File: src/rtl/gray4_decoder.sv
`default_nettype none
// ============================================================================
// Module      : gray4_decoder
// Description : Gray-to-binary nibble decoder with BCD range flag, a 2-entry
//               valid/ready output buffer and saturating word/error counters.
// Revision    : 1.0 - initial release
// ============================================================================

module gray4_decoder #(
    parameter int STRICT = 0,
    parameter int CNT_W  = 8
) (
    input  logic             clk,
    input  logic             rst,
    input  logic             in_valid,
    output logic             in_ready,
    input  logic [3:0]       in_gray,
    output logic             out_valid,
    input  logic             out_ready,
    output logic [3:0]       out_bin,
    output logic             out_bcd_err,
    input  logic             clear_counts,
    output logic [CNT_W-1:0] word_count,
    output logic [CNT_W-1:0] err_count
);

    typedef enum logic [1:0] {
        ST_EMPTY = 2'd0,
        ST_ONE   = 2'd1,
        ST_FULL  = 2'd2
    } state_t;

    localparam logic [CNT_W-1:0] c_cnt_max = {CNT_W{1'b1}};
    localparam logic [CNT_W-1:0] c_cnt_one = {{(CNT_W-1){1'b0}}, 1'b1};
    localparam logic [3:0]       c_bcd_max = 4'd9;

    state_t           state_q, state_d;
    logic [4:0]       head_q, head_d;      // {bin, err} of the entry on the output
    logic [4:0]       tail_q, tail_d;      // second entry, only meaningful in FULL
    logic [CNT_W-1:0] word_cnt_q, word_cnt_d;
    logic [CNT_W-1:0] err_cnt_q, err_cnt_d;

    logic [3:0]       w_bin;
    logic             w_err;
    logic [4:0]       w_entry;
    logic             w_accept;
    logic             w_pop;
    logic             w_push;

    // Each binary bit is the XOR of all Gray bits at or above it.
    always_comb begin
        w_bin[3] = in_gray[3];
        w_bin[2] = ^in_gray[3:2];
        w_bin[1] = ^in_gray[3:1];
        w_bin[0] = ^in_gray[3:0];
    end

    assign w_err    = (w_bin > c_bcd_max);
    assign w_entry  = {w_bin, w_err};
    assign w_accept = in_valid && in_ready;
    assign w_pop    = out_valid && out_ready;
    assign w_push   = w_accept && !((STRICT != 0) && w_err);

    always_comb begin
        state_d = state_q;
        head_d  = head_q;
        tail_d  = tail_q;
        case (state_q)
            ST_EMPTY: begin
                if (w_push) begin
                    head_d  = w_entry;
                    state_d = ST_ONE;
                end
            end
            ST_ONE: begin
                if (w_push && !w_pop) begin
                    tail_d  = w_entry;
                    state_d = ST_FULL;
                end else if (!w_push && w_pop) begin
                    state_d = ST_EMPTY;
                end else if (w_push && w_pop) begin
                    head_d  = w_entry;
                end
            end
            ST_FULL: begin
                // in_ready is low here, so a push cannot coincide with the pop
                if (w_pop) begin
                    head_d  = tail_q;
                    state_d = ST_ONE;
                end
            end
            default: begin
                state_d = ST_EMPTY;
            end
        endcase
    end

    always_comb begin
        word_cnt_d = word_cnt_q;
        err_cnt_d  = err_cnt_q;
        if (clear_counts) begin
            word_cnt_d = '0;
            err_cnt_d  = '0;
        end else if (w_accept) begin
            if (word_cnt_q != c_cnt_max) begin
                word_cnt_d = word_cnt_q + c_cnt_one;
            end
            if (w_err && (err_cnt_q != c_cnt_max)) begin
                err_cnt_d = err_cnt_q + c_cnt_one;
            end
        end
    end

    always_ff @(posedge clk) begin
        if (rst) begin
            state_q    <= ST_EMPTY;
            head_q     <= '0;
            tail_q     <= '0;
            word_cnt_q <= '0;
            err_cnt_q  <= '0;
        end else begin
            state_q    <= state_d;
            head_q     <= head_d;
            tail_q     <= tail_d;
            word_cnt_q <= word_cnt_d;
            err_cnt_q  <= err_cnt_d;
        end
    end

    assign in_ready    = (state_q != ST_FULL);
    assign out_valid   = (state_q != ST_EMPTY);
    assign out_bin     = head_q[4:1];
    assign out_bcd_err = head_q[0];
    assign word_count  = word_cnt_q;
    assign err_count   = err_cnt_q;

endmodule

`default_nettype wire

File: config.mk
export PLATFORM = ihp-sg13g2
export DESIGN_NAME = gray4_decoder
export DESIGN_NICKNAME = d
export VERILOG_FILES = /design/src/rtl/gray4_decoder.sv
export SDC_FILE = /design/constraint.sdc
export NUM_CORES = 1
export LEC_CHECK = 0
export BUFFER_PORTS_ARGS = -buffer_cell sg13g2_buf_2
export CORE_MARGIN = 20
export CORE_UTILIZATION = 50
export CTS_CLUSTER_DIAMETER = 30
export DETAILED_ROUTE_END_ITERATION = 12
export GPL_ROUTABILITY_DRIVEN = 0
export MAX_ROUTING_LAYER = Metal4
export PLACE_DENSITY = 0.74
export SYNTH_ARGS = -nofsm -noshare
export SYNTH_HDL_FRONTEND = slang
export SYNTH_SLANG_ARGS = --single-unit
export TNS_END_PERCENT = 1
File: constraint.sdc
create_clock -name clk -period 2.02 [get_ports clk]
set_input_delay 0.404 -clock clk [delete_from_list [all_inputs] [get_ports clk]]
set_output_delay 0.404 -clock clk [all_outputs]
set_load 0.1 [all_outputs]
==> flow_metrics.env, run 1 <==
export IMPL_cts_htree_levels=2
export IMPL_grt_pass1_wl_um=8270
export IMPL_start_kind="register"
export IMPL_crit_required_ns=1.62
export IMPL_ys_seq_area_frac=0.485
export IMPL_diodes=0
export IMPL_cts_hold_buffers_added=0
export IMPL_post_cts_resized=0
export IMPL_arrival_ns=1.08
export IMPL_hold_viol=0
export IMPL_synth_comb_area_leader="simple AND/OR/NAND/NOR gates"
export IMPL_finalSetupViolations=0
export IMPL_holdCritPathClass="register to register"
export IMPL_crit_type="register to output port"
export IMPL_tightestPinTransition_ns=0.324
export IMPL_syn_inst=180
export IMPL_clock_latency_ns=0.20
export IMPL_crit_path_end_kind="output port"
export IMPL_dp_hpwl_um=3920
export IMPL_drv_fanout=0
export IMPL_setup_ws_ns=0.541
export IMPL_synth_most_common_cell="dfrbpq_1"
export IMPL_switching_share=0.191
export IMPL_start_util=0.526
export IMPL_dr_pass1_iters=4
export IMPL_critical_path_max_stage_delay_ns=0.24
export IMPL_cts_sinks=28
export IMPL_yosysWarnings=1
export IMPL_grt_pass1_vias=1440
export IMPL_use_metal4=0
export IMPL_crit_buf_inv=3
export IMPL_areaGrowthSynthToFinish_pct=18.8
export IMPL_netlist_area_mm2=0.00283
export IMPL_cp_cell_sequence="nor2b_2 > inv_4 > buf_1 > buf_2"
export IMPL_synthXorXnorAreaFrac=0.0154
export IMPL_synthFlopType="dfrbpq_1"
export IMPL_maxCapViolations=0
export IMPL_synthSimpleGateAreaFrac=0.286
export IMPL_synth_area_mux_share=0.0321
export IMPL_grt_max_degree=9
export IMPL_taps=0
export IMPL_grtUsagemetal3=0.0885
export IMPL_port_buffers=31
export IMPL_synthTopCellsByArea="dfrbpq_1 (48%), a21oi_1 (6.4%), nand2_1 (3.8%)"
export IMPL_post_route_min_period_ns=1.48
export IMPL_path_clk_slew_ns=0.05
export IMPL_relSlewSlack=0.871
export IMPL_netlist_top_cells_count="dfrbpq_1 (28), a21oi_1 (20), nand2_1 (15)"
export IMPL_dieArea_mm2=0.0133
export IMPL_grt_setup_unrepaired="false"
export IMPL_top_usage_layer="Metal2"
export IMPL_irDropWorstVdd_mv=3.26
export IMPL_drive_above_1_share=0.169
export IMPL_p_per_area_mw_per_mm2=328
export IMPL_die_height_um=115
export IMPL_fin_util=0.625
export IMPL_crit_slowest_cell="dfrbpq_1"
export IMPL_slew_violations=0
export IMPL_cts_root_buf="buf_4"
export IMPL_power_switching_uw=210
export IMPL_critPathMaxFanout=7
export IMPL_finalSetupTns_ns=0
export IMPL_synth_top_area_cell="dfrbpq_1"
export IMPL_core_area_mm2=0.00538
export IMPL_power_share_clock=0.186
export IMPL_synth_compound_area_share=0.131
export IMPL_max_freq_mhz=676
export IMPL_dp_worst_setup_slack_ns=0.659
export IMPL_cts_setup_buffers=0
export IMPL_holdWs_ns=0.296
export IMPL_cts_buffer_depth=2
export IMPL_cts_tree="built"
export IMPL_seqPwrFrac=0.700
export IMPL_p_int_uw=893
export IMPL_ant_nets=0
export IMPL_worst_clock_skew_ns=0.00560
export IMPL_ios=32
export IMPL_rows=19
export IMPL_synth_top_area_frac=0.485
export IMPL_min_period_over_period=0.732
export IMPL_dp_cells=238
export IMPL_routedWlPerCell_um=20.6
export IMPL_grt_remaining_overflow=0
export IMPL_vias=1352
export IMPL_final_nets=254
export IMPL_power_frac_comb=0.113
export IMPL_numCtsBuffers=5
export IMPL_finalNonFillerCells=243
export IMPL_ys_types=33
export IMPL_outcome="completed"
export IMPL_antenna_found_initial=0
export IMPL_synth_seq_cells=28
export IMPL_path_delay_family="buffers and inverters"
export IMPL_dr_first_iter_drc_count=66
export IMPL_wirelength_um=5000
export IMPL_drt_vias_per_instance=5.56
export IMPL_die_w_um=115
export IMPL_grtUsagemetal2=0.132
export IMPL_avgSynthCellArea_um2=15.7
export IMPL_grtUsageTotal=0.0752
export IMPL_drc=0
export IMPL_leakage_nw=137
[kinds of logic (layout without fill, tap and decap cells)]
logic type                after synthesis  in the layout
DFF                                    28             28
AOI/OAI and AO/OA                      38             38
and+or+nand+nor                        86             86
other                                   1             28
muxes                                   5              5
xor gates and xnor gates                3              3
buffers and inverters                  19             55
[power groups by stage]
stage,registers (mW),clock network [mW],logic (mW)
floorplan,0.817,0,0.0621
global placement,0.783,0,0.124
detailed placement,0.783,0,0.124
CTS,0.772,0.213,0.125
global route,0.773,0.232,0.137
finish,0.772,0.206,0.125
[worst register-to-register path: cells and delay by family, from the launching register on]
family                 cells  stage delay, ns
AO/OA/AOI/OAI              1            0.13
AND/OR/NAND/NOR            3            0.63
flip-flops                 1            0.22
buffers and inverters      2            0.17
[sequential cells by signal (all words and copies together), names as in the netlist]
signal      count
state_q         2
word_count      8
err_count       8
tail_q          5
head_q          5
[worst paths after layout]
kind / depth (start not counted) / to / from / slack, ns
min reg2reg: 2 / head_q[3] / head_q[3] / 0.30
max reg2reg: 6 / err_count[5] / state_q[1] / 0.73
max: 4 / in_ready / state_q[1] / 0.54
min: 2 / head_q[3] / head_q[3] / 0.30
[through the flow]
step / total power, mW / cell area (um2)
after floorplan: 0.879 / 3030
after global placement: 0.907 / 3290
after detailed placement: 0.908 / 3290
after CTS: 1.11 / 3360
after global routing: 1.14 / 3360
final: 1.10 / 3360
[cell type report]
class,count,area (um2)
fillers,297,2020
flip-flops and latches,28,1370
multi-input cells,132,1310
repair buffers,37,325
tie cells,28,203
inverters,13,76.2
clock buffers,5,72.6
[metal layers]
layer	vias up	routed length, um
Metal1	750	-
Metal2	591	2670
Metal3	11	2260
Metal4	0	65
Metal5	-	0
[cells in the final DEF (no fill, tap or decap), types with 6 or more instances in the layout]
master	instances
buf_2	31
dfrbpq_1	28
tiehi	28
a21oi_1	20
nand2_1	15
nor2_1	13
inv_1	12
nor3_1	12
o21ai_1	12
and2_1	9
nand3_1	7
nand4_1	6
buf_1	6
(Power assumes the default switching activity.)
==> inputs of run 2 (changes only) <==
--- a/config.mk
+++ b/config.mk
@@ -12,7 +12,7 @@
 export DETAILED_ROUTE_END_ITERATION = 12
 export GPL_ROUTABILITY_DRIVEN = 0
 export MAX_ROUTING_LAYER = Metal4
-export PLACE_DENSITY = 0.74
+export PLACE_DENSITY = 0.77
 export SYNTH_ARGS = -nofsm -noshare
 export SYNTH_HDL_FRONTEND = slang
 export SYNTH_SLANG_ARGS = --single-unit
==> constraint.sdc (replaced) <==
create_clock -name clk -period 1.35 [get_ports clk]
set_input_delay 0.27 -clock clk [delete_from_list [all_inputs] [get_ports clk]]
set_output_delay 0.27 -clock clk [all_outputs]
set_load 0.1 [all_outputs]
==> run 2 against run 1 <==
Register-to-register slack worse by 0.50 ns. Die area unchanged. Power up 50%. Largest cell class unchanged. Highest routed layer unchanged.
==> flow_metrics.env, run 2 (same netlist as run 1, synthesis figures left out) <==
export IMPL_numCtsBuffers=5
export IMPL_grtUsageTotal=0.0727
export IMPL_cts_tree="built"
export IMPL_wl_metal2_um=2620
export IMPL_cp_cell_sequence="nor2b_2 > inv_4 > buf_4 > buf_2"
export IMPL_finalPower_mw=1.65
export IMPL_cts_buffer_depth=2
export IMPL_routedWlPerCell_um=20.3
export IMPL_critPathMaxFanout=7
export IMPL_diodes=0
export IMPL_drc=0
export IMPL_ff2ff_path_depth=5
export IMPL_grt_max_degree=9
export IMPL_hold_depth=2
export IMPL_drt_vias_per_instance=5.64
export IMPL_worst_path_stages=4
export IMPL_hold_viol=0
export IMPL_cts_sinks=28
export IMPL_crit_slowest_cell="dfrbpq_1"
export IMPL_cts_hold_buffers_added=0
export IMPL_start_kind="register"
export IMPL_die_w_um=115
export IMPL_dp_hpwl_um=3990
export IMPL_cts_htree_levels=2
export IMPL_arrival_ns=1.01
export IMPL_fin_area_mm2=0.00338
export IMPL_dp_worst_setup_slack_ns=0.110
export IMPL_outcome="completed"
export IMPL_wl_metal3_um=2290
export IMPL_ios=32
export IMPL_start_util=0.526
export IMPL_dr_pass1_iters=4
export IMPL_vias=1377
export IMPL_holdCritPathClass="input port to register"
export IMPL_finalSetupViolations=0
export IMPL_place_area_mm2=0.00331
export IMPL_leakage_nw=137
export IMPL_min_period_over_period=0.945
export IMPL_seqPwrFrac=0.702
export IMPL_power_switching_uw=312
export IMPL_switching_share=0.189
export IMPL_critical_path_max_stage_delay_ns=0.23
export IMPL_path_delay_family="buffers and inverters"
export IMPL_areaGrowthSynthToFinish_pct=19.4
export IMPL_crit_type="register to output port"
export IMPL_drive_above_1_share=0.176
export IMPL_post_cts_resized=0
export IMPL_final_nets=255
export IMPL_worst_clock_skew_ns=0.00612
export IMPL_path_clk_slew_ns=0.05
export IMPL_core_area_mm2=0.00538
export IMPL_relSlewSlack=0.875
export IMPL_setup_ws_ns=0.0744
export IMPL_dr_first_iter_drc_count=87
export IMPL_metal4_length_um=45
export IMPL_p_int_mw=1.34
export IMPL_clock_latency_ns=0.20
export IMPL_cts_setup_buffers=0
export IMPL_rows=19
export IMPL_grt_pass1_wl_um=8050
export IMPL_grt_remaining_overflow=0
export IMPL_cts_root_buf="buf_4"
export IMPL_p_per_area_mw_per_mm2=488
export IMPL_crit_path_end_kind="output port"
export IMPL_wirelength_um=4950
export IMPL_irDropWorstVdd_mv=4.15
export IMPL_grt_setup_unrepaired="false"
export IMPL_tightestPinTransition_ns=0.314
export IMPL_power_frac_comb=0.114
export IMPL_maxCapViolations=0
export IMPL_finalSetupTns_ns=0
export IMPL_dieArea_mm2=0.0133
export IMPL_ant_nets=0
export IMPL_drv_fanout=0
export IMPL_antenna_found_initial=0
export IMPL_port_buffers=31
export IMPL_slew_violations=0
export IMPL_final_common_cell="buf_2"
export IMPL_grt_pass1_vias=1322
export IMPL_post_route_min_period_ns=1.28
export IMPL_layout_common_cells="buf_2 (32), dfrbpq_1 (28), tiehi (28)"
export IMPL_taps=0
export IMPL_max_freq_mhz=784
export IMPL_die_height_um=115
export IMPL_power_share_clock=0.184
export IMPL_crit_required_ns=1.08
export IMPL_crit_buf_inv=3
run 2: changes by cell type in the layout (fill, tap and decap cells not counted):
cell   delta
buf_1     -1
buf_2     +1
buf_4     +1
run 2: worst register-to-register path, delay by kind of cell, from the launching register on:
kind,cells,stage delay [ns]
AND/OR/NAND/NOR,3,0.59
flip-flops,1,0.22
buffers and inverters,1,0.05
AO/OA/AOI/OAI,1,0.12
run 2: cell type report:
type / instances / area (um2)
timing repair buffer: 38 / 341
inverter: 13 / 76.2
clock buffer: 5 / 72.6
tie: 28 / 203
fill: 294 / 2000
sequential: 28 / 1370
multi-input combinational: 132 / 1310
run 2: final timing paths:
kind | startpoint | end | slack, ns
worst max-delay path | state_q[1] | in_ready | 0.07
worst min-delay path | rst | head_q[3] | 0.25
worst max register to register | state_q[1] | err_count[5] | 0.23
worst min register to register | head_q[1] | head_q[1] | 0.29
run 2: power groups by stage:
stage,Combinational (mW),Sequential [mW],Clock (mW)
after floorplan,0.0929,1.22,0
after global placement,0.186,1.17,0
after detailed placement,0.187,1.17,0
after CTS,0.188,1.16,0.312
after global routing,0.205,1.16,0.338
final,0.189,1.16,0.304
run 2: metal layers:
metal   vias up  global-route usage  share of wire
Metal5        -                   -              0
Metal4        0                   0         0.0091
Metal3       16              0.0866           0.46
Metal2      612               0.127           0.53
Metal1      749                   -              -
run 2: stage by stage:
step / instances / util / hold WS [ns]
finish: 244 / 0.628 / 0.253
global route: 244 / 0.628 / 0.251
CTS: 244 / 0.628 / 0.249
detailed placement: 239 / 0.615 / 0.283
global placement: 239 / 0.615 / 0.290
floorplan: 207 / - / 0.277
==> inputs of run 3 (changes only) <==
--- a/config.mk
+++ b/config.mk
@@ -6,6 +6,7 @@
 export NUM_CORES = 1
 export LEC_CHECK = 0
 export BUFFER_PORTS_ARGS = -buffer_cell sg13g2_buf_2
+export CORE_ASPECT_RATIO = 1.25
 export CORE_MARGIN = 20
 export CORE_UTILIZATION = 50
 export CTS_CLUSTER_DIAMETER = 30
==> run 3 against run 2 <==
Via count fell by 1.1%. Largest cell class unchanged. Largest power group unchanged. Worst hold slack got worse by 0.017 ns. Clock power barely moved. Count of clock-buffer cells in the layout did not move. Fmax rose by 3.8%.
==> flow_metrics.env, run 3 (same netlist as run 1, synthesis figures left out) <==
export IMPL_leakage_nw=131
export IMPL_tightestPinTransition_ns=0.311
export IMPL_grtUsageTotal=0.0737
export IMPL_critPathMaxFanout=7
export IMPL_dp_cells=242
export IMPL_routedWlPerCell_um=19.2
export IMPL_ios=32
export IMPL_finalPower_mw=1.65
export IMPL_ff2ff_path_depth=5
export IMPL_dr_first_iter_drc_count=46
export IMPL_die_height_um=124
export IMPL_start_kind="register"
export IMPL_finalSetupTns_ns=0
export IMPL_slew_violations=0
export IMPL_clock_latency_ns=0.20
export IMPL_r2r_end="head_q[0]"
export IMPL_taps=0
export IMPL_outcome="completed"
export IMPL_worst_clock_skew_ns=0.00415
export IMPL_holdCritPathClass="input port to register"
export IMPL_start_util=0.534
export IMPL_max_freq_mhz=814
export IMPL_fin_util=0.641
export IMPL_vias=1362
export IMPL_final_nets=258
export IMPL_rows=21
export IMPL_numCtsBuffers=5
export IMPL_final_common_cell="buf_2"
export IMPL_grt_remaining_overflow=0
export IMPL_antenna_found_initial=0
export IMPL_finalNonFillerCells=247
export IMPL_rrSetupSlack_ns=0.21
export IMPL_areaGrowthSynthToFinish_pct=20.0
export IMPL_path_clk_slew_ns=0.05
export IMPL_cts_htree_levels=2
export IMPL_min_period_over_period=0.910
export IMPL_place_area_mm2=0.00332
export IMPL_dp_hpwl_um=3800
export IMPL_maxCapViolations=0
export IMPL_cts_root_buf="buf_4"
export IMPL_grt_pass1_wl_um=7840
export IMPL_hold_viol=0
export IMPL_cts_setup_buffers=0
export IMPL_dr_pass1_iters=4
export IMPL_core_area_mm2=0.00530
export IMPL_hold_path_startpoint="rst"
export IMPL_wirelength_um=4750
export IMPL_cts_buffer_depth=2
export IMPL_die_w_um=107
export IMPL_cts_tree="built"
export IMPL_diodes=0
export IMPL_p_per_area_mw_per_mm2=485
export IMPL_ant_nets=0
export IMPL_hold_end="state_q[0]"
export IMPL_drive_above_1_share=0.166
export IMPL_arrival_ns=0.96
export IMPL_relSlewSlack=0.876
export IMPL_layout_common_cells="buf_2 (30), dfrbpq_1 (28), tiehi (28)"
export IMPL_crit_path_end_kind="output port"
export IMPL_crit_type="register to output port"
export IMPL_dieArea_mm2=0.0133
export IMPL_port_buffers=31
export IMPL_hold_depth=2
export IMPL_irDropWorstVdd_mv=3.53
export IMPL_fin_area_mm2=0.00340
export IMPL_grt_setup_unrepaired="false"
export IMPL_drv_fanout=0
export IMPL_grt_max_degree=9
export IMPL_grt_pass1_vias=1341
export IMPL_finalSetupViolations=0
export IMPL_drc=0
export IMPL_r2r_start="state_q[1]"
export IMPL_post_route_min_period_ns=1.23
export IMPL_drt_vias_per_instance=5.51
export IMPL_crit_required_ns=1.08
export IMPL_cts_sinks=28
==> run 3: cell count changes in the layout (fill, tap and decap cells not counted) <==
cell and change:
buf_1 +5, buf_2 -2
==> run 3: worst max-delay path by stage <==
stage | cells after the start | to | from | slack, ns
after floorplan | 4 | err_count[3] | err_count[2] | 0.04
after global placement | 5 | err_count[5] | in_gray[3] | 0.21
after detailed placement | 5 | err_count[5] | in_gray[3] | 0.17
after CTS | 4 | in_ready | state_q[1] | 0.06
after global routing | 4 | in_ready | state_q[1] | 0.05
final | 4 | in_ready | state_q[1] | 0.12
==> run 3: cell type report <==
type / count / area (um2)
Fill cell: 290 / 1900
Sequential cell: 28 / 1370
Multi-Input combinational cell: 132 / 1310
Timing Repair Buffer: 41 / 359
Tie cell: 28 / 203
Inverter: 13 / 76.2
Clock buffer: 5 / 72.6
==> run 3: critical path: stages, from the launching register on <==
cell and delay, ns:
dfrbpq_1 0.24, nor2b_2 0.16, inv_4 0.05, buf_1 0.14, buf_4 0.17
==> run 3: repair_timing <==
item                       in CTS  in global routing
hold buffers                    0                  0
setup endpoints to repair       0                  1
gates resized for setup         0                  1
==> run 3: routing by layer <==
layer,routed length [um],track usage,vias up
Metal1,-,-,759
Metal2,2590,0.138,586
Metal3,2080,0.0812,17
Metal4,80,0,0
Metal5,0,-,-
==> run 3: power breakdown <==
| part | internal [mW] | switching [mW] | total, mW |
|---|---|---|---|
| logic | 0.0546 | 0.134 | 0.189 |
| registers | 1.15 | 0.00998 | 1.16 |
| clock network | 0.137 | 0.164 | 0.301 |
==> run 3: metrics by stage <==
step,hold slack [ns],worst slack (ns)
floorplan,0.277,0.0370
global placement,0.286,0.206
detailed placement,0.287,0.167
CTS,0.229,0.0605
global route,0.230,0.0465
finish,0.236,0.121
